This design was run with modified .lib files in place of the original ASAP7 PDK's. Gate delays, capacitances and power were changed (see the excerpt below), so these are not the results of the original ASAP7. The PDK's .lef, .gds and wire RC files are unchanged.

[src/rtl/hazard_tracker_pkg.sv]
// Shared encodings for the D/E/M/W hazard unit: forward selects, Tuse/Tnew
// constants and the decoded D-stage class summary.
package hazard_tracker_pkg;

    typedef enum logic [1:0] {
        FWD_NONE = 2'd0,
        FWD_E    = 2'd1,
        FWD_M    = 2'd2,
        FWD_W    = 2'd3
    } fwd_sel_t;

    localparam logic [1:0] TUSE_NONE = 2'd3;
    localparam logic [1:0] TNEW_CALC = 2'd1;
    localparam logic [1:0] TNEW_LOAD = 2'd2;
    localparam logic [1:0] TNEW_JL   = 2'd0;

    localparam logic [4:0] REG_ZERO = 5'd0;
    localparam logic [4:0] REG_RA   = 5'd31;

    localparam int unsigned REG_W  = 5;
    localparam int unsigned TNEW_W = 2;

    typedef struct packed {
        logic [4:0] a3;
        logic [1:0] tnew;
        logic [1:0] tuse_rs;
        logic [1:0] tuse_rt;
    } d_class_t;

    function automatic logic [1:0] sat_dec(input logic [1:0] t);
        return (t == 2'd0) ? 2'd0 : t - 2'd1;
    endfunction

    // A producer can feed operand x only once its value exists (tnew == 0).
    function automatic logic src_hit(input logic [4:0] a3, input logic [4:0] x,
                                     input logic [1:0] tnew);
        return (a3 != REG_ZERO) && (a3 == x) && (tnew == 2'd0);
    endfunction

endpackage

[src/rtl/hazard_tracker_stage_rec.sv]
// One pipeline record register: payload plus Tnew, with bubble insertion and
// optional saturating Tnew decrement on load.
module hazard_stage_rec
    import hazard_tracker_pkg::*;
#(
    parameter int unsigned PW  = 15,
    parameter bit          DEC = 1'b0
) (
    input  logic              clk,
    input  logic              reset_n,
    input  logic              bubble,
    input  logic [PW-1:0]     d_payload,
    input  logic [TNEW_W-1:0] d_tnew,
    output logic [PW-1:0]     q_payload,
    output logic [TNEW_W-1:0] q_tnew
);

    logic [TNEW_W-1:0] tnew_nxt;

    always_comb begin
        tnew_nxt = d_tnew;
        if (DEC) begin
            tnew_nxt = sat_dec(d_tnew);
        end
    end

    always_ff @(posedge clk or negedge reset_n) begin
        if (!reset_n) begin
            q_payload <= '0;
            q_tnew    <= '0;
        end else if (bubble) begin
            q_payload <= '0;
            q_tnew    <= '0;
        end else begin
            q_payload <= d_payload;
            q_tnew    <= tnew_nxt;
        end
    end

endmodule

[src/rtl/hazard_tracker.sv]
// Five-stage MIPS hazard unit: tracks destination/Tnew through E, M, W and
// produces the D-stage stall plus D/E/M forwarding selects.
module hazard_tracker
    import hazard_tracker_pkg::*;
(
    input  logic       clk,
    input  logic       reset_n,
    input  logic       d_calc_r,
    input  logic       d_calc_i,
    input  logic       d_lui,
    input  logic       d_load,
    input  logic       d_store,
    input  logic       d_branch,
    input  logic       d_jr,
    input  logic       d_j_l,
    input  logic [4:0] d_rs,
    input  logic [4:0] d_rt,
    input  logic [4:0] d_rd,
    output logic       stall,
    output logic [1:0] fwd_d_rs,
    output logic [1:0] fwd_d_rt,
    output logic [1:0] fwd_e_rs,
    output logic [1:0] fwd_e_rt,
    output logic [1:0] fwd_m_rt
);

    d_class_t   dc;
    logic [4:0] e_rs, e_rt, e_a3;
    logic [1:0] e_tnew;
    logic [4:0] m_rt, m_a3;
    logic [1:0] m_tnew;
    logic [4:0] w_a3;

    always_comb begin
        dc.a3      = REG_ZERO;
        dc.tnew    = 2'd0;
        dc.tuse_rs = TUSE_NONE;
        dc.tuse_rt = TUSE_NONE;
        if (d_calc_r) begin
            dc.a3 = d_rd;  dc.tnew = TNEW_CALC;
            dc.tuse_rs = 2'd1; dc.tuse_rt = 2'd1;
        end else if (d_calc_i) begin
            dc.a3 = d_rt;  dc.tnew = TNEW_CALC;
            dc.tuse_rs = 2'd1;
        end else if (d_lui) begin
            dc.a3 = d_rt;  dc.tnew = TNEW_CALC;
        end else if (d_load) begin
            dc.a3 = d_rt;  dc.tnew = TNEW_LOAD;
            dc.tuse_rs = 2'd1;
        end else if (d_store) begin
            dc.tuse_rs = 2'd1; dc.tuse_rt = 2'd2;
        end else if (d_branch) begin
            dc.tuse_rs = 2'd0; dc.tuse_rt = 2'd0;
        end else if (d_jr) begin
            dc.tuse_rs = 2'd0;
        end else if (d_j_l) begin
            dc.a3 = REG_RA; dc.tnew = TNEW_JL;
        end
    end

    function automatic logic op_stall(input logic [4:0] x, input logic [1:0] tuse,
                                      input logic [4:0] ea3, input logic [1:0] etn,
                                      input logic [4:0] ma3, input logic [1:0] mtn);
        return (tuse != TUSE_NONE) && (x != REG_ZERO) &&
               (((ea3 == x) && (etn > tuse)) || ((ma3 == x) && (mtn > tuse)));
    endfunction

    always_comb begin
        stall = op_stall(d_rs, dc.tuse_rs, e_a3, e_tnew, m_a3, m_tnew) ||
                op_stall(d_rt, dc.tuse_rt, e_a3, e_tnew, m_a3, m_tnew);
    end

    // W never holds a pending result, so its tnew is always zero.
    function automatic fwd_sel_t fwd_d(input logic [4:0] x);
        if (src_hit(e_a3, x, e_tnew))      return FWD_E;
        else if (src_hit(m_a3, x, m_tnew)) return FWD_M;
        else if (src_hit(w_a3, x, 2'd0))   return FWD_W;
        else                               return FWD_NONE;
    endfunction

    function automatic fwd_sel_t fwd_e(input logic [4:0] x);
        if (src_hit(m_a3, x, m_tnew))      return FWD_M;
        else if (src_hit(w_a3, x, 2'd0))   return FWD_W;
        else                               return FWD_NONE;
    endfunction

    always_comb begin
        fwd_d_rs = fwd_d(d_rs);
        fwd_d_rt = fwd_d(d_rt);
        fwd_e_rs = fwd_e(e_rs);
        fwd_e_rt = fwd_e(e_rt);
        fwd_m_rt = src_hit(w_a3, m_rt, 2'd0) ? FWD_W : FWD_NONE;
    end

    hazard_stage_rec #(.PW(15), .DEC(1'b0)) u_rec_e (
        .clk       (clk),
        .reset_n   (reset_n),
        .bubble    (stall),
        .d_payload ({d_rs, d_rt, dc.a3}),
        .d_tnew    (dc.tnew),
        .q_payload ({e_rs, e_rt, e_a3}),
        .q_tnew    (e_tnew)
    );

    hazard_stage_rec #(.PW(10), .DEC(1'b1)) u_rec_m (
        .clk       (clk),
        .reset_n   (reset_n),
        .bubble    (1'b0),
        .d_payload ({e_rt, e_a3}),
        .d_tnew    (e_tnew),
        .q_payload ({m_rt, m_a3}),
        .q_tnew    (m_tnew)
    );

    always_ff @(posedge clk or negedge reset_n) begin
        if (!reset_n) begin
            w_a3 <= '0;
        end else begin
            w_a3 <= m_a3;
        end
    end

endmodule

[config.mk]
export PLATFORM = asap7
export DESIGN_NAME = hazard_tracker
export DESIGN_NICKNAME = d
export VERILOG_FILES = /design/src/rtl/hazard_tracker_pkg.sv /design/src/rtl/hazard_tracker_stage_rec.sv /design/src/rtl/hazard_tracker.sv
export SDC_FILE = /design/constraint.sdc
export NUM_CORES = 1
export LEC_CHECK = 0
export ABC_CLOCK_PERIOD_IN_PS = 180
export BC_NLDM_LIB_FILES = /design/modified/asap7sc7p5t_AO_RVT_FF_nldm_211120.lib /design/modified/asap7sc7p5t_INVBUF_RVT_FF_nldm_220122.lib /design/modified/asap7sc7p5t_OA_RVT_FF_nldm_211120.lib /design/modified/asap7sc7p5t_SIMPLE_RVT_FF_nldm_211120.lib /design/modified/asap7sc7p5t_SEQ_RVT_FF_nldm_220123.lib
export BUFFER_PORTS_ARGS = -buffer_cell BUFx3_ASAP7_75t_R
export CORE_ASPECT_RATIO = 1.2
export CORE_MARGIN = 0.75
export CORE_UTILIZATION = 50
export CORNER = BC
export DETAILED_ROUTE_END_ITERATION = 10
export GPL_TIMING_DRIVEN = 1
export PLACE_DENSITY = 0.83
export REMOVE_ABC_BUFFERS = 1
export SETUP_SLACK_MARGIN = 40.0
export SLEW_MARGIN = 20
export SYNTH_ARGS = -nofsm -noshare
export SYNTH_HDL_FRONTEND = slang
export SYNTH_SLANG_ARGS = --single-unit
[constraint.sdc]
# times in ps, capacitances in fF
create_clock -name clk -period 180 [get_ports clk]
set_input_delay 9 -clock clk [delete_from_list [all_inputs] [get_ports clk]]
set_output_delay 9 -clock clk [all_outputs]
set_load 0.5 [all_outputs]
[asap7_excerpts/config.mk]
# From asap7/config.mk (excerpt)
# A value set with ?= is a default, which the design's own settings replace.
export DONT_USE_CELLS          = *x1p*_ASAP7* *xp*_ASAP7*
export DONT_USE_CELLS          += SDF* ICG*
export MIN_ROUTING_LAYER       ?= M2
export MIN_CLK_ROUTING_LAYER   ?= M4
export MAX_ROUTING_LAYER       ?= M7
[asap7_excerpts/tech.lef]
# From asap7/lef/asap7_tech_1x_201209.lef (excerpt)
LAYER M1
  TYPE ROUTING ;
  DIRECTION VERTICAL ;
  PITCH 0.036 ;
  WIDTH 0.018 ;
END M1
LAYER M2
  TYPE ROUTING ;
  DIRECTION HORIZONTAL ;
  WIDTH 0.018 ;
  PITCH 0.045 0.036 ;
END M2
LAYER M3
  TYPE ROUTING ;
  DIRECTION VERTICAL ;
  PITCH 0.036 ;
  WIDTH 0.018 ;
END M3
LAYER M4
  TYPE ROUTING ;
  DIRECTION HORIZONTAL ;
  PITCH 0.048 ;
  WIDTH 0.024 ;
END M4
LAYER M5
  TYPE ROUTING ;
  DIRECTION VERTICAL ;
  PITCH 0.048 ;
  WIDTH 0.024 ;
END M5
LAYER M6
  TYPE ROUTING ;
  DIRECTION HORIZONTAL ;
  PITCH 0.064 ;
  WIDTH 0.032 ;
END M6
LAYER M7
  TYPE ROUTING ;
  DIRECTION VERTICAL ;
  PITCH 0.064 ;
  WIDTH 0.032 ;
  TYPE ROUTING ;
  DIRECTION VERTICAL ;
END M7
# From asap7/lef/asap7sc7p5t_28_R_1x_220121a.lef (excerpt)
SITE asap7sc7p5t
  CLASS CORE ;
  SIZE 0.054 BY 0.270 ;
END asap7sc7p5t
[asap7_excerpts/setRC.tcl]
# From asap7/setRC.tcl (excerpt)
# Resistance in kohm and capacitance in fF, per um of wire. Final timing uses extracted values instead.
set_layer_rc -layer M2 -resistance 4.62311E-02 -capacitance 1.84542E-01
set_layer_rc -layer M3 -resistance 3.63251E-02 -capacitance 1.53955E-01
set_layer_rc -layer M4 -resistance 2.03083E-02 -capacitance 1.89434E-01
set_layer_rc -layer M5 -resistance 1.93005E-02 -capacitance 1.71593E-01
set_layer_rc -layer M6 -resistance 1.18619E-02 -capacitance 1.76146E-01
set_layer_rc -layer M7 -resistance 1.25311E-02 -capacitance 1.47030E-01
set_wire_rc -signal -resistance 3.23151E-02 -capacitance 1.73323E-01
set_wire_rc -clock -resistance 5.13971E-02 -capacitance 1.44549E-01
[asap7_excerpts/modified/cells.lib]
/* Modified .lib (not the original ASAP7 values) */
/* An excerpt, not the whole library; the values are the modified ones that the flow read. It holds,
   for a selection of cell families, the type with the most total area after synthesis (run 1). It
   also covers part of the worst setup path after layout (run 1). Some of that path's arcs have
   their delay table, with only the index points near the path's slews and loads. Where several
   tables fit an arc's edges, the slowest sets its delay; tables that set no delay on this path are
   left out. Further tables are examples, with their first few index points only. Units and nominal
   conditions, the same in each file, are given once. Other cells, attributes and tables are
   omitted. */
/* /design/modified/asap7sc7p5t_AO_RVT_FF_nldm_211120.lib (modified) */
library (asap7sc7p5t_AO_RVT_FF_nldm_211120) {
  delay_model : table_lookup;
  capacitive_load_unit (1,ff);
  leakage_power_unit : "1pW";
  time_unit : "1ps";
  voltage_unit : "1V";
  input_threshold_pct_fall : 50;
  input_threshold_pct_rise : 50;
  nom_voltage : 0.77;
  output_threshold_pct_fall : 50;
  output_threshold_pct_rise : 50;
  slew_lower_threshold_pct_fall : 10;
  slew_lower_threshold_pct_rise : 10;
  slew_upper_threshold_pct_fall : 90;
  slew_upper_threshold_pct_rise : 90;
  lu_table_template (delay_template_7x7_x1) {
    variable_1 : input_net_transition;
    variable_2 : total_output_net_capacitance;
  }
  cell (AO21x1_ASAP7_75t_R) {
    area : 0.08748;
    pin (Y) {
      direction : output;
      function : "(A1 * A2) + (B)";
      timing () {
        related_pin : "B";
        timing_sense : positive_unate;
        timing_type : combinational;
        when : "(!A1 * A2)";
        cell_rise (delay_template_7x7_x1) {
          index_1 ("5, 10, 20");
          index_2 ("0.72, 1.44");
          values ( \
            "8.68812, 10.4813", \
            "9.93871, 11.7083", \
            "11.7208, 13.5269" \
          );
        }
      }
    }
    pin (A1) {
      direction : input;
      capacitance : 0.620008;
    }
    pin (A2) {
      direction : input;
      capacitance : 0.634173;
    }
    pin (B) {
      direction : input;
      capacitance : 0.634463;
    }
  }
  cell (AOI22x1_ASAP7_75t_R) {
    area : 0.1458;
    leakage_power () {
      value : 61.3515;
    }
    pin (Y) {
      direction : output;
      function : "(!A1 * !B1) + (!A1 * !B2) + (!A2 * !B1) + (!A2 * !B2)";
    }
    pin (A1) {
      direction : input;
      capacitance : 1.19891;
    }
    pin (A2) {
      direction : input;
      capacitance : 1.33496;
    }
    pin (B1) {
      direction : input;
      capacitance : 1.10319;
    }
    pin (B2) {
      direction : input;
      capacitance : 1.24856;
    }
  }
}
/* /design/modified/asap7sc7p5t_INVBUF_RVT_FF_nldm_220122.lib (modified) */
library (asap7sc7p5t_INVBUF_RVT_FF_nldm_211120) {
  lu_table_template (delay_template_7x7_x1) {
    variable_1 : input_net_transition;
    variable_2 : total_output_net_capacitance;
  }
  cell (BUFx3_ASAP7_75t_R) {
    area : 0.08748;
    pin (Y) {
      direction : output;
      function : "A";
      timing () {
        related_pin : "A";
        timing_sense : positive_unate;
        timing_type : combinational;
        cell_rise (delay_template_7x7_x1) {
          index_1 ("5, 10");
          index_2 ("1.44, 2.88");
          values ( \
            "12.1791, 13.9342", \
            "13.7842, 15.5165" \
          );
        }
        cell_fall (delay_template_7x7_x1) {
          index_1 ("20, 40");
          index_2 ("2.88, 5.76");
          values ( \
            "19.4054, 22.2558", \
            "24.3532, 27.33" \
          );
        }
      }
    }
    pin (A) {
      direction : input;
      capacitance : 0.929307;
    }
  }
  cell (BUFx6f_ASAP7_75t_R) {
    area : 0.1458;
    leakage_power () {
      value : 151.339;
    }
    pin (Y) {
      direction : output;
      function : "A";
    }
    pin (A) {
      direction : input;
      capacitance : 1.78643;
    }
  }
  cell (INVx1_ASAP7_75t_R) {
    area : 0.04374;
    leakage_power () {
      value : 18.2651;
    }
    pin (Y) {
      direction : output;
      function : "!A";
      timing () {
        related_pin : "A";
        timing_sense : negative_unate;
        timing_type : combinational;
        cell_rise (delay_template_7x7_x1) {
          index_1 ("10, 20, 40");
          index_2 ("0.72, 1.44, 2.88");
          values ( \
            "7.14212, 9.4742, 13.5953", \
            "9.38125, 12.479, 17.3602", \
            "12.5092, 16.6171, 23.156" \
          );
        }
      }
    }
    pin (A) {
      direction : input;
      capacitance : 0.765762;
    }
  }
}
/* /design/modified/asap7sc7p5t_OA_RVT_FF_nldm_211120.lib (modified) */
library (asap7sc7p5t_OA_RVT_FF_nldm_211120) {
  lu_table_template (delay_template_7x7_x1) {
    variable_1 : input_net_transition;
    variable_2 : total_output_net_capacitance;
  }
  cell (OA21x2_ASAP7_75t_R) {
    area : 0.10206;
    leakage_power () {
      value : 79.3233;
    }
    pin (Y) {
      direction : output;
      function : "(A1 * B) + (A2 * B)";
      timing () {
        related_pin : "A1";
        timing_sense : positive_unate;
        timing_type : combinational;
        cell_rise (delay_template_7x7_x1) {
          index_1 ("5, 10, 20");
          index_2 ("1.44, 2.88, 5.76");
          values ( \
            "10.2571, 11.9166, 14.7594", \
            "11.2155, 12.8755, 15.716", \
            "13.053, 14.6959, 17.5306" \
          );
        }
      }
    }
    pin (A1) {
      direction : input;
      capacitance : 0.77913;
    }
    pin (A2) {
      direction : input;
      capacitance : 0.817097;
    }
    pin (B) {
      direction : input;
      capacitance : 0.801764;
    }
  }
}
/* /design/modified/asap7sc7p5t_SIMPLE_RVT_FF_nldm_211120.lib (modified) */
library (asap7sc7p5t_SIMPLE_RVT_FF_nldm_250407) {
  lu_table_template (delay_template_7x7) {
    variable_1 : input_net_transition;
    variable_2 : total_output_net_capacitance;
  }
  power_lut_template (power_template_7x7) {
    variable_1 : input_transition_time;
    variable_2 : total_output_net_capacitance;
  }
  cell (AND3x1_ASAP7_75t_R) {
    area : 0.08748;
    cell_leakage_power : 34.8204;
    leakage_power () {
      value : 34.8204;
    }
    pin (Y) {
      direction : output;
      function : "(A * B * C)";
      internal_power () {
        related_pin : "C";
        rise_power (power_template_7x7) {
          index_1 ("5, 10, 20");
          index_2 ("0.72, 1.44, 2.88");
          values ( \
            "0.249866, 0.256652, 0.26484", \
            "0.242498, 0.249211, 0.257425", \
            "0.235663, 0.240054, 0.247371" \
          );
        }
      }
    }
    pin (A) {
      direction : input;
      capacitance : 0.744787;
    }
    pin (B) {
      direction : input;
      capacitance : 0.69819;
    }
    pin (C) {
      direction : input;
      capacitance : 0.735775;
    }
  }
  cell (AND5x2_ASAP7_75t_R) {
    area : 0.2916;
    pin (Y) {
      direction : output;
      function : "(A * B * C * D * E)";
      timing () {
        related_pin : "E";
        timing_sense : positive_unate;
        timing_type : combinational;
        cell_fall (delay_template_7x7) {
          index_1 ("10, 20");
          index_2 ("5.76, 11.52, 23.04");
          values ( \
            "23.1966, 29.2192, 40.5066", \
            "25.9895, 32.0056, 43.2979" \
          );
        }
      }
    }
    pin (A) {
      direction : input;
      capacitance : 1.23876;
    }
    pin (B) {
      direction : input;
      capacitance : 1.184;
    }
    pin (C) {
      direction : input;
      capacitance : 1.22024;
    }
    pin (D) {
      direction : input;
      capacitance : 1.18228;
    }
    pin (E) {
      direction : input;
      capacitance : 1.16892;
    }
  }
  cell (NAND2x1_ASAP7_75t_R) {
    area : 0.08748;
    cell_leakage_power : 36.5114;
    leakage_power () {
      value : 36.5114;
    }
    pin (Y) {
      direction : output;
      function : "(!A) + (!B)";
      timing () {
        related_pin : "A";
        timing_sense : negative_unate;
        timing_type : combinational;
        cell_rise (delay_template_7x7) {
          index_1 ("5, 10");
          index_2 ("0.72, 1.44");
          values ( \
            "4.73051, 5.95189", \
            "5.73033, 6.959" \
          );
        }
      }
    }
    pin (A) {
      direction : input;
      capacitance : 0.971082;
    }
    pin (B) {
      direction : input;
      capacitance : 0.972495;
    }
  }
  cell (NOR2x1_ASAP7_75t_R) {
    area : 0.08748;
    cell_leakage_power : 22.4777;
    leakage_power () {
      value : 22.4777;
    }
    pin (Y) {
      direction : output;
      function : "(!A * !B)";
      timing () {
        related_pin : "A";
        timing_sense : negative_unate;
        timing_type : combinational;
        cell_rise (delay_template_7x7) {
          index_1 ("5, 10, 20");
          index_2 ("0.72, 1.44, 2.88");
          values ( \
            "4.39324, 5.61638, 8.0087", \
            "5.18236, 6.44454, 8.84883", \
            "6.199, 7.70387, 10.3754" \
          );
        }
      }
    }
    pin (A) {
      direction : input;
      capacitance : 1.19838;
    }
    pin (B) {
      direction : input;
      capacitance : 1.21461;
    }
  }
  cell (OR4x1_ASAP7_75t_R) {
    area : 0.10206;
    pin (Y) {
      direction : output;
      function : "(A) + (B) + (C) + (D)";
      timing () {
        related_pin : "A";
        timing_sense : positive_unate;
        timing_type : combinational;
        cell_fall (delay_template_7x7) {
          index_1 ("10, 20");
          index_2 ("1.44, 2.88, 5.76");
          values ( \
            "16.4019, 19.409, 24.4773", \
            "18.1239, 21.128, 26.2004" \
          );
        }
      }
    }
    pin (A) {
      direction : input;
      capacitance : 0.873717;
    }
    pin (B) {
      direction : input;
      capacitance : 0.816148;
    }
    pin (C) {
      direction : input;
      capacitance : 0.814404;
    }
    pin (D) {
      direction : input;
      capacitance : 0.838489;
    }
  }
  cell (OR5x1_ASAP7_75t_R) {
    area : 0.11664;
    cell_leakage_power : 38.1161;
    leakage_power () {
      value : 38.1161;
    }
    pin (Y) {
      direction : output;
      function : "(A) + (B) + (C) + (D) + (E)";
    }
    pin (A) {
      direction : input;
      capacitance : 0.754562;
    }
    pin (B) {
      direction : input;
      capacitance : 0.694896;
    }
    pin (C) {
      direction : input;
      capacitance : 0.69223;
    }
    pin (D) {
      direction : input;
      capacitance : 0.69277;
    }
    pin (E) {
      direction : input;
      capacitance : 0.746993;
    }
  }
  cell (TIEHIx1_ASAP7_75t_R) {
    area : 0.04374;
    cell_leakage_power : 0.467017;
    leakage_power () {
      value : 0.467017;
    }
    pin (H) {
      direction : output;
      function : "1";
    }
  }
  cell (XOR2x2_ASAP7_75t_R) {
    area : 0.16038;
    cell_leakage_power : 78.86;
    leakage_power () {
      value : 78.86;
    }
    pin (Y) {
      direction : output;
      function : "(A * !B) + (!A * B)";
      timing () {
        related_pin : "A";
        timing_sense : non_unate;
        timing_type : combinational;
        cell_rise (delay_template_7x7) {
          index_1 ("5, 10");
          index_2 ("1.44, 2.88, 5.76");
          values ( \
            "25.3486, 28.1855, 33.0148", \
            "26.9587, 29.8002, 34.6286" \
          );
        }
      }
      internal_power () {
        related_pin : "B";
        rise_power (power_template_7x7) {
          index_1 ("5, 10");
          index_2 ("1.44, 2.88");
          values ( \
            "0.721985, 0.729526", \
            "0.715149, 0.724213" \
          );
        }
      }
    }
    pin (A) {
      direction : input;
      capacitance : 1.08545;
    }
    pin (B) {
      direction : input;
      capacitance : 1.1791;
    }
  }
}
/* /design/modified/asap7sc7p5t_SEQ_RVT_FF_nldm_220123.lib (modified) */
library (asap7sc7p5t_SEQ_RVT_FF_nldm_220123) {
  lu_table_template (delay_template_7x7) {
    variable_1 : input_net_transition;
    variable_2 : total_output_net_capacitance;
  }
  power_lut_template (passive_power_template_7x1) {
    variable_1 : input_transition_time;
  }
  cell (DFFASRHQNx1_ASAP7_75t_R) {
    area : 0.37908;
    leakage_power () {
      value : 137.283;
    }
    pin (QN) {
      direction : output;
      function : "IQN";
      timing () {
        related_pin : "CLK";
        timing_sense : non_unate;
        timing_type : rising_edge;
        cell_fall (delay_template_7x7) {
          index_1 ("20, 40");
          index_2 ("2.88, 5.76, 11.52");
          values ( \
            "45.4782, 54.0497, 67.8736", \
            "49.1607, 57.7391, 71.5715" \
          );
        }
      }
    }
    pin (CLK) {
      direction : input;
      capacitance : 0.593719;
      internal_power () {
        when : "(!D * !RESETN * !SETN * !QN)";
        rise_power (passive_power_template_7x1) {
          index_1 ("5, 10");
          values ( \
            "0.18063, 0.178016" \
          );
        }
      }
    }
    pin (D) {
      direction : input;
      capacitance : 0.735646;
    }
    pin (RESETN) {
      direction : input;
      capacitance : 0.947433;
    }
    pin (SETN) {
      direction : input;
      capacitance : 1.37406;
    }
    ff (IQN,IQNN) {
      clear : "!SETN";
      clocked_on : "CLK";
      next_state : "!D";
      preset : "!RESETN";
    }
  }
}
# results with the modified .lib
== The excerpt's cells in the synthesized netlist (run 1) ==
{| class="wikitable"
|+ Cells by type
! cell !! number !! area of all instances (um^2)
|-
| DFFASRHQNx1 || 34 || 12.889
|-
| XOR2x2 || 30 || 4.811
|-
| AND3x1 || 22 || 1.925
|-
| INVx1 || 31 || 1.356
|-
| NAND2x1 || 11 || 0.962
|-
| OA21x2 || 9 || 0.919
|-
| AOI22x1 || 6 || 0.875
|-
| OR5x1 || 4 || 0.467
|-
| OR4x1 || 3 || 0.306
|-
| AND5x2 || 1 || 0.292
|-
| BUFx6f || 2 || 0.292
|-
| NOR2x1 || 3 || 0.262
|-
| AO21x1 || 2 || 0.175
|-
| TIEHIx1 || 1 || 0.044
|-
| other types (16) || 59 || 7.771
|-
| total || 218 || 33.344
|}

== Worst setup path after layout (run 1), arc by arc ==
Extracted parasitics: loads include the wires, and delays are computed at the effective capacitance, not at the whole load.

* Path type: register to output
* Clock arrival at the launching flip-flop: 43.2 ps

{| class="wikitable"
|+ Arcs
! cell !! timing arc !! transitions !! wire delay to the input (ps) !! input transition (ps) !! fanout !! output load (fF) !! arc delay (ps) !! arrival at the output (ps)
|-
| DFFASRHQNx1 || CLK->QN || rise->fall || 0.0 || 28.2 || 3 || 4.18 || 50.6 || 93.8
|-
| BUFx3 || A->Y || fall->fall || 0.5 || 31.0 || 3 || 4.07 || 23.1 || 117.5
|-
| AND5x2 || E->Y || fall->fall || 0.4 || 11.9 || 1 || 1.55 || 19.3 || 137.1
|-
| OR3x2 || B->Y || fall->fall || 0.3 || 7.1 || 5 || 5.97 || 20.2 || 157.6
|-
| OR4x1 || A->Y || fall->fall || 1.2 || 15.1 || 2 || 1.84 || 18.0 || 176.8
|-
| INVx1 || A->Y || fall->rise || 0.3 || 10.4 || 1 || 0.70 || 7.2 || 184.3
|-
| AO21x1 || B->Y || rise->rise || 0.1 || 8.0 || 1 || 0.99 || 10.1 || 194.4
|-
| BUFx3 || A->Y || rise->rise || 0.1 || 7.8 || 1 || 0.61 || 12.1 || 206.6
|}

* Data arrival time: 206.6 ps
* Data required time: 171.0 ps
* Slack: -35.6 ps

# results with the modified .lib
==> results of run 1 <==
-- synthesized netlist by cell type --
master       count
AOI21x1          2
AOI22x1          6
AO22x1           2
BUFx4f           1
OA21x2           9
OAI22x1          3
AND5x2           1
OR2x2            1
XOR2x2          30
OAI21x1          3
INVx1           31
OA211x2          2
OR3x1            5
AND2x2           2
NOR2x1           3
AO32x1           2
AND4x1           7
AND3x1          22
AND5x1           4
XNOR2x1          7
BUFx6f           2
NOR3x1           1
DFFASRHQNx1     34
OR5x1            4
BUFx2            1
TIEHIx1          1
OR4x1            3
XNOR2x2         16
NAND2x1         11
AO21x1           2
-- registers in the layout (all words and copies together), names as in the netlist --
name / flops
u_rec_m.q_payload: 10
u_rec_m.q_tnew: 2
w_a3: 5
u_rec_e.q_payload: 15
u_rec_e.q_tnew: 2
-- critical path: stages, from the launching register on --
cell         delay (ps)
DFFASRHQNx1          51
BUFx3                23
AND5x2               19
OR3x2                20
OR4x1                18
INVx1                 7
AO21x1               10
BUFx3                12
-- area by class of cell --
cell class / instances / area share [%]
tap: 64 / 4.07
multi-input combinational: 148 / 40.9
inverter: 31 / 2.96
tie: 34 / 3.24
clock inverter: 1 / 0.0954
timing repair buffer: 103 / 19.1
sequential: 34 / 28.1
clock buffer: 7 / 1.49
-- layer usage --
layer	GRT usage, %	vias to the layer above	wire [µm]
M3	25.6	158	453
M6	0	0	0
M5	2.18	2	14
M1	-	972	-
M4	2.82	28	64
M7	0	-	0
M2	20.2	1440	226
-- cell families after synthesis --
family / after synthesis / synth area share [%]
other: 1 / 0.131
and+or+nand+nor: 64 / 18.8
xor gates and xnor gates: 53 / 25.8
buffers and inverters: 35 / 5.51
DFF: 34 / 38.7
AOI/OAI and AO/OA: 31 / 11.1
-- stage by stage --
stage	instances	setup TNS, ps	hold WS [ps]
2_1_floorplan	247	0	-6.04
3_3_place_gp	359	0	26.9
3_5_place_dp	359	0	26.9
4_1_cts	417	-383	0.652
5_1_grt	422	-589	0.411
6_report	422	-486	2.44
-- timing repair --
action                                 in CTS  in global routing
endpoints found under the hold margin      51                  1
gates cloned                                2                  0
pin swaps                                  36                 15
setup endpoints to repair                  28                 28
setup buffers                               4                  4
gates resized for setup                    11                  2
hold buffers                               44                  1
-- power breakdown --
part / internal [µW] / switching, µW / total, µW
registers: 132 / 30.4 / 162
logic: 110 / 111 / 221
clock network: 69.8 / 111 / 181
-- path summary, 6_finish.rpt --
kind                            depth (start not counted)               endpoint                 start  slack, ps
max in group asynchronous                               3      u_rec_m.q_tnew[1]               reset_n        136
worst max register to register                          8  u_rec_e.q_payload[13]  u_rec_m.q_payload[4]        -11
min in group asynchronous                               3   u_rec_m.q_payload[8]               reset_n         13
worst min-delay path                                    4      u_rec_e.q_tnew[0]              d_calc_i          2
worst max-delay path                                    7            fwd_e_rs[1]  u_rec_m.q_payload[4]        -36
worst min register to register                          1   u_rec_m.q_payload[5]  u_rec_e.q_payload[5]         37
==> reports/summary.txt, run 1 <==
Core Util, Final: 71.8%
status: complete, but fails checks
largest net degree at the start of global routing: 35
CTS tree: built
die area: 93.5 µm²
# Max-Cap Violations: 0
first-pass GRT wire length: 1220 µm
layout cell share with drive strength beyond 1: 48.6%
CTS Buf Count: 5
synth top area cells: DFFASRHQNx1, XOR2x2, XNOR2x2, AND3x1, INVx1
YS warnings: 1
Skew-Pair Late Insertion Delay: 44 ps
synthesis-stage register bit count: 34
Die Height: 10.4 µm
drt first pass iters: 4
area grow syn2layout: 37.6%
leak pwr: 0.0163 µW
period utilisation layout: 120%
clock sink count: 34
port bufs: 35
n_diodes: 0
total congestion overflow: 0
Total Routing Usage GR: 10.7%
CP Max Fanout: 5
cell taking the most area after synthesis: DFFASRHQNx1
Fin. Hold Viols: 0
RSZ-0062 raised after global routing: true
Initial Utilization: 52.2%
Boundary Pins: 36
final WL: 759 µm
multi-input logic area: 18.8 µm²
Finished Cell Area: 45.9 µm²
vias in the first global route: 2506
Slew Limit Fails: 0
DR vias: 2600
fmax: 4640 MHz
Clock H-tree levels: 2
placed cell area: 40.5 µm²
leading cell type in the layout, fill and taps excluded: BUFx3
starting DRC count in detailed routing: 59
Final min period: 216 ps
Avg Cell Area, Syn: 0.153 µm²
routed len/inst: 1.80 µm
crit path DAT: 207 ps
hold crit path type: input port to flip-flop
PD cells: 12300 nW/µm²
Worst setup SP type: flip-flop
FP Rows: 32
clock tree buffer depth: 2
commonest cells after routing, fill and taps aside: BUFx3, BUFx2, DFFASRHQNx1, TIEHIx1, INVx1
Worst setup EP type: primary output
Post-Synthesis Cells: 218
VDD IR-drop max: 4050 µV
top-area cell type share of the netlist area: 38.7%
Fillers: 285
post-place setup slack: 5.32 ps
Placer Congestion: 0.564
Final Setup Violations: 27
# DRC: 0
clock skew: 4.27 ps
Die X: 8.95 µm
Via-to-Cell Ratio: 6.16
worst slew pin tran: 137 ps
CP required: 171 ps
CP Class: flip-flop to primary output
Tot Pwr: 564 µW
worst rel slew slack: 57.1%
DP HPWL: 517 µm
violated checks: setup timing
Final WS setup: -35.6 ps
nets: 382
area occupied by registers: 12.9 µm²
core area: 63.9 µm²
Seq/Total Area, Yosys: 38.7%
Post-Syn Area: 33.3 µm²
Clock Tree Root: BUFx2
Routed Antenna Nets: 0
clock slew seen by the registers of the worst setup and hold paths: 28 ps
post-synth cell types: 30
Power figures use the tool's default switching activity.
==> run 2: changes to the inputs <==
- BUFFER_PORTS_ARGS: -buffer_cell BUFx3_ASAP7_75t_R -> unset
- CELL_PAD_IN_SITES_DETAIL_PLACEMENT: unset -> 1
- CELL_PAD_IN_SITES_GLOBAL_PLACEMENT: unset -> 2
- CORE_UTILIZATION: 50 -> 39
- DONT_BUFFER_PORTS: unset -> 1
- PLACE_DENSITY: 0.83 -> 0.86
# results with the modified .lib
==> run 2 against run 1 <==
Compared with the run above:
- the run still ends with setup timing unresolved
- die area up 24%
- worst setup slack better by 9.9 ps
- count of clock-buffer cells in the layout unchanged
- routed wire length up 11%
- largest power group unchanged
- clock skew down 0.13 ps
- critical path depth down 1
- power down 2.1%
- first-iteration DRC count down 42%
- sequential cell count unchanged
- sequential power about the same
- via count down 2.0%
- largest cell class unchanged
==> reports/summary.txt, run 2 (synthesized netlist as in run 1, its figures left out) <==
Switch Pwr: 244 µW
n_diodes: 0
Final Setup Violations: 27
starting DRC count in detailed routing: 34
Slew Limit Fails: 0
Total Routing Usage GR: 9.32%
clock sink count: 34
total congestion overflow: 0
FP Rows: 37
area grow syn2layout: 32.7%
port bufs: 0
Int Pwr: 308 µW
max reg flops: 15
Routed Antenna Nets: 0
combinational power share: 37.7%
Die Height: 11.6 µm
die area: 116 µm²
CP Max Fanout: 4
DR WL M3: 476 µm
Final min period: 206 ps
Boundary Pins: 36
worst slew pin tran: 137 ps
Die X: 9.94 µm
Largest regs: u_rec_e.q_payload x15, u_rec_m.q_payload x10, w_a3 x5
Finished Cell Area: 44.3 µm²
CTS Buf Count: 5
layout cell share with drive strength beyond 1: 46.0%
clock skew: 4.14 ps
Final WS setup: -25.7 ps
drt first pass iters: 2
CP required: 171 ps
Finished Layout Cells: 415
post-place setup slack: 1.92 ps
DR vias: 2549
Initial Utilization: 39.6%
CP Class: flip-flop to primary output
Skew-Pair Late Insertion Delay: 44 ps
commonest cells after routing, fill and taps aside: BUFx2, DFFASRHQNx1, TIEHIx1, INVx1, XOR2x2
Via-to-Cell Ratio: 6.14
# Max-Cap Violations: 0
DR top layer: M5
final setup TNS: -390 ps
placed cell area: 37.2 µm²
# DRC: 0
nets: 365
violated checks: setup timing
leading cell type in the layout, fill and taps excluded: BUFx2
Sequential Power Share: 29.4%
Placer Congestion: 0.563
DP HPWL: 544 µm
first-pass GRT wire length: 1320 µm
routed len/inst: 2.03 µm
CTS tree: built
vias in the first global route: 2534
Clock Tree Root: BUFx2
VDD IR-drop max: 3770 µV
largest net degree at the start of global routing: 35
clock slew seen by the registers of the worst setup and hold paths: 28 ps
status: complete, but fails checks
period utilisation layout: 114%
Placed Cells incl. Taps: 329
clock tree buffer depth: 2
leak pwr: 0.0147 µW
worst hold slack: 2.33 ps
M4 wire length: 76 µm
wl on M2: 279 µm
final WL: 842 µm
Worst setup SP type: flip-flop
PD cells: 12500 nW/µm²
core area: 84.2 µm²
worst rel slew slack: 57.3%
Fin. Hold Viols: 0
RSZ-0062 raised after global routing: true
Worst setup EP type: primary output
hold crit path type: input port to flip-flop
fmax: 4860 MHz
Net Sw Frac: 44.2%
Clock H-tree levels: 2
clock power share: 32.9%
crit path DAT: 197 ps
Top reg by flops: u_rec_e.q_payload
-- run 2: power groups by stage --
stage	combinational, µW	sequential [µW]	clock [µW]
final	208	162	182
after detailed placement	141	170	0
after floorplan	120	167	0
after CTS	199	163	184
after global placement	139	169	0
after global routing	217	164	191
-- run 2: what timing repair did --
item	CTS	global route
pin swaps	22	5
endpoints found under the setup margin	28	28
setup buffers	11	4
resized for setup	5	3
endpoints found under the hold margin	51	0
hold buffers	63	0
-- run 2: worst paths after layout --
path,startpoint,endpoint,slack [ps],depth (start not counted)
min reg2reg,u_rec_e.q_payload[5],u_rec_m.q_payload[5],36,1
min in group asynchronous,reset_n,u_rec_m.q_payload[8],3,2
max,u_rec_m.q_payload[0],stall,-26,6
max in group asynchronous,reset_n,u_rec_m.q_payload[4],149,2
max reg2reg,u_rec_m.q_payload[0],u_rec_e.q_tnew[0],-16,7
min,d_calc_r,u_rec_e.q_tnew[0],2,3
-- run 2: layout make-up --
| cell class | count | area, µm² |
|---|---|---|
| tie | 34 | 1.49 |
| clock buffer | 7 | 0.685 |
| multi-input combinational | 148 | 18.6 |
| tap | 74 | 2.16 |
| fill | 565 | 39.9 |
| timing repair buffer | 86 | 7.01 |
| clock inverter | 1 | 0.0437 |
| sequential | 34 | 12.9 |
| inverter | 31 | 1.37 |
-- run 2: metrics by stage --
step,util [%],total power (µW)
floorplan,-,287
global placement,44.2,308
detailed placement,44.2,310
CTS,52.0,546
global route,52.6,573
finish,52.6,553
-- run 2: routing by layer --
layer,global-route usage [%],up-vias
M7,0,-
M6,0,0
M5,1.35,0
M4,2.89,16
M3,21.9,134
M2,18.6,1458
M1,-,941
-- run 2: critical path, cell delays in order (launching register included) --
cell         delay [ps]
DFFASRHQNx1          50
BUFx3                22
XOR2x2               27
AND5x2               26
OA21x2               12
OAI21x1               8
NAND2x1               6
==> run 3: changes to the inputs <==
- PLACE_DENSITY: 0.86 -> 0.87
- SKIP_LAST_GASP: unset -> 1
# results with the modified .lib
==> run 3 against run 2 <==
Compared with the run above:
- the flow still finishes with violations (setup timing)
- final cell count is 0.72% higher
- non-clock buffer count is 3 higher
- die area stayed put
- critical path type unchanged
- critical endpoint is now fwd_e_rs[1]
- largest cell class unchanged
==> reports/summary.txt, run 3 (synthesized netlist as in run 1, its figures left out) <==
status: complete, but fails checks
violated checks: setup timing
largest net degree at the start of global routing: 35
DP HPWL: 541 µm
fmax: 4860 MHz
worst rel slew slack: 58.4%
commonest cells after routing, fill and taps aside: BUFx2, DFFASRHQNx1, TIEHIx1, INVx1, XOR2x2
VDD IR-drop max: 3710 µV
DR vias: 2509
Via-to-Cell Ratio: 6.00
FP Rows: 37
Top reg by flops: u_rec_e.q_payload
cells on worst reg2reg path: 8
final WL: 854 µm
crit path DAT: 197 ps
layout cell share with drive strength beyond 1: 46.5%
RSZ-0062 raised after global routing: true
placed cell area: 37.3 µm²
worst slew pin tran: 133 ps
# DRC: 0
worst reg-to-reg setup slack: -16 ps
Sequential Power Share: 29.3%
RR Endpoint: u_rec_e.q_payload[11]
critical path endpoint: fwd_e_rs[1]
Final WS setup: -25.9 ps
Slew Limit Fails: 0
combinational power share: 36.3%
Largest regs: u_rec_e.q_payload x15, u_rec_m.q_payload x10, w_a3 x5
max reg flops: 15
clock slew seen by the registers of the worst setup and hold paths: 31 ps
post-place setup slack: 3.54 ps
Total Routing Usage GR: 9.55%
total congestion overflow: 0
CTS Buf Count: 5
CTS tree: built
first-pass GRT wire length: 1340 µm
Net Sw Frac: 45.0%
port bufs: 0
CP Class: flip-flop to primary output
vias in the first global route: 2606
Worst setup SP type: flip-flop
Clock H-tree levels: 2
Final min period: 206 ps
routed len/inst: 2.04 µm
Switch Pwr: 249 µW
Die Height: 11.6 µm
# Max-Cap Violations: 0
starting DRC count in detailed routing: 27
Routed Antenna Nets: 0
CP Max Fanout: 5
final setup TNS: -416 ps
Final Setup Violations: 25
Core Util, Final: 52.6%
Worst setup EP type: primary output
n_diodes: 0
Finished Cell Area: 44.3 µm²
Int Pwr: 304 µW
hold crit path type: input port to asynchronous set/reset pin
core area: 84.2 µm²
r2r startpoint: u_rec_m.q_payload[0]
Fin. Hold Viols: 0
Skew-Pair Late Insertion Delay: 45 ps
Placer Congestion: 0.542
Initial Utilization: 39.6%
drt first pass iters: 3
Fillers: 587
clock sink count: 34
CP required: 171 ps
clock power share: 34.4%
nets: 368
die area: 116 µm²
Die X: 9.94 µm
clock skew: 4.51 ps
period utilisation layout: 114%
clock tree buffer depth: 2
leak pwr: 0.0149 µW
leading cell type in the layout, fill and taps excluded: BUFx2
Boundary Pins: 36
area grow syn2layout: 32.8%
PD cells: 12500 nW/µm²
CP startpoint: u_rec_m.q_payload[0]
Clock Tree Root: BUFx2
-- run 3: worst max-delay path, stage by stage (launching register included) --
cell	delay [ps]
DFFASRHQNx1	53
BUFx3	25
AND5x1	18
OR3x2	20
OR4x1	18
INVx1	7
AO21x1	9
-- run 3: worst min path at each step --
stage | to | slack, ps | cells past startpoint
after CTS | u_rec_e.q_payload[14] | 0.7 | 4
after global routing | u_rec_e.q_payload[9] | 0.4 | 4
after detailed placement | u_rec_m.q_payload[8] | -5 | 0
after floorplan | u_rec_e.q_payload[0] | -6 | 0
final | u_rec_m.q_payload[8] | 1 | 2
after global placement | u_rec_m.q_payload[6] | -5 | 0
-- run 3: repair_timing --
action / CTS / global route
hold buffers: 66 / 2
endpoints found under the setup margin: 28 / 28
setup buffers: 8 / 3
hold endpoints to repair: 51 / 2
gates resized for setup: 8 / 0
cloned: 1 / 0
pin swaps: 19 / 4
-- run 3: routing by layer --
metal  track usage (%)  part of all wire (%)  wire, µm  vias up
M1                   -                     -         -      944
M5                1.78                   1.5        13        0
M7                   0                     0         0        -
M2                18.2                    33       280     1406
M6                   0                     0         0        0
M4                2.82                   8.7        74       17
M3                23.0                    57       486      142
-- run 3: power by group through the flow --
stage	logic (µW)	registers [µW]	clock network (µW)
after floorplan	120	167	0
after global placement	142	167	0
after detailed placement	145	167	0
after CTS	197	162	191
after global routing	210	164	201
final	201	162	190
-- run 3: metrics by stage --
step           hold WS [ps]  power (µW)  std cells
5_1_grt               0.397         575        418
6_report               1.26         553        418
2_1_floorplan         -6.04         287        247
3_3_place_gp          -4.88         309        330
3_5_place_dp          -4.73         312        330
4_1_cts               0.714         550        413
-- run 3: cell type report --
cell class                 count  area (µm²)  share of cell area (%)
multi-input combinational    148        18.6                    42.0
inverter                      31        1.36                    3.06
tap                           74        2.16                    4.87
clock buffer                   7       0.685                    1.55
sequential                    34        12.9                    29.1
clock inverter                 1      0.0875                   0.197
timing repair buffer          89        7.03                    15.9
tie                           34        1.49                    3.36
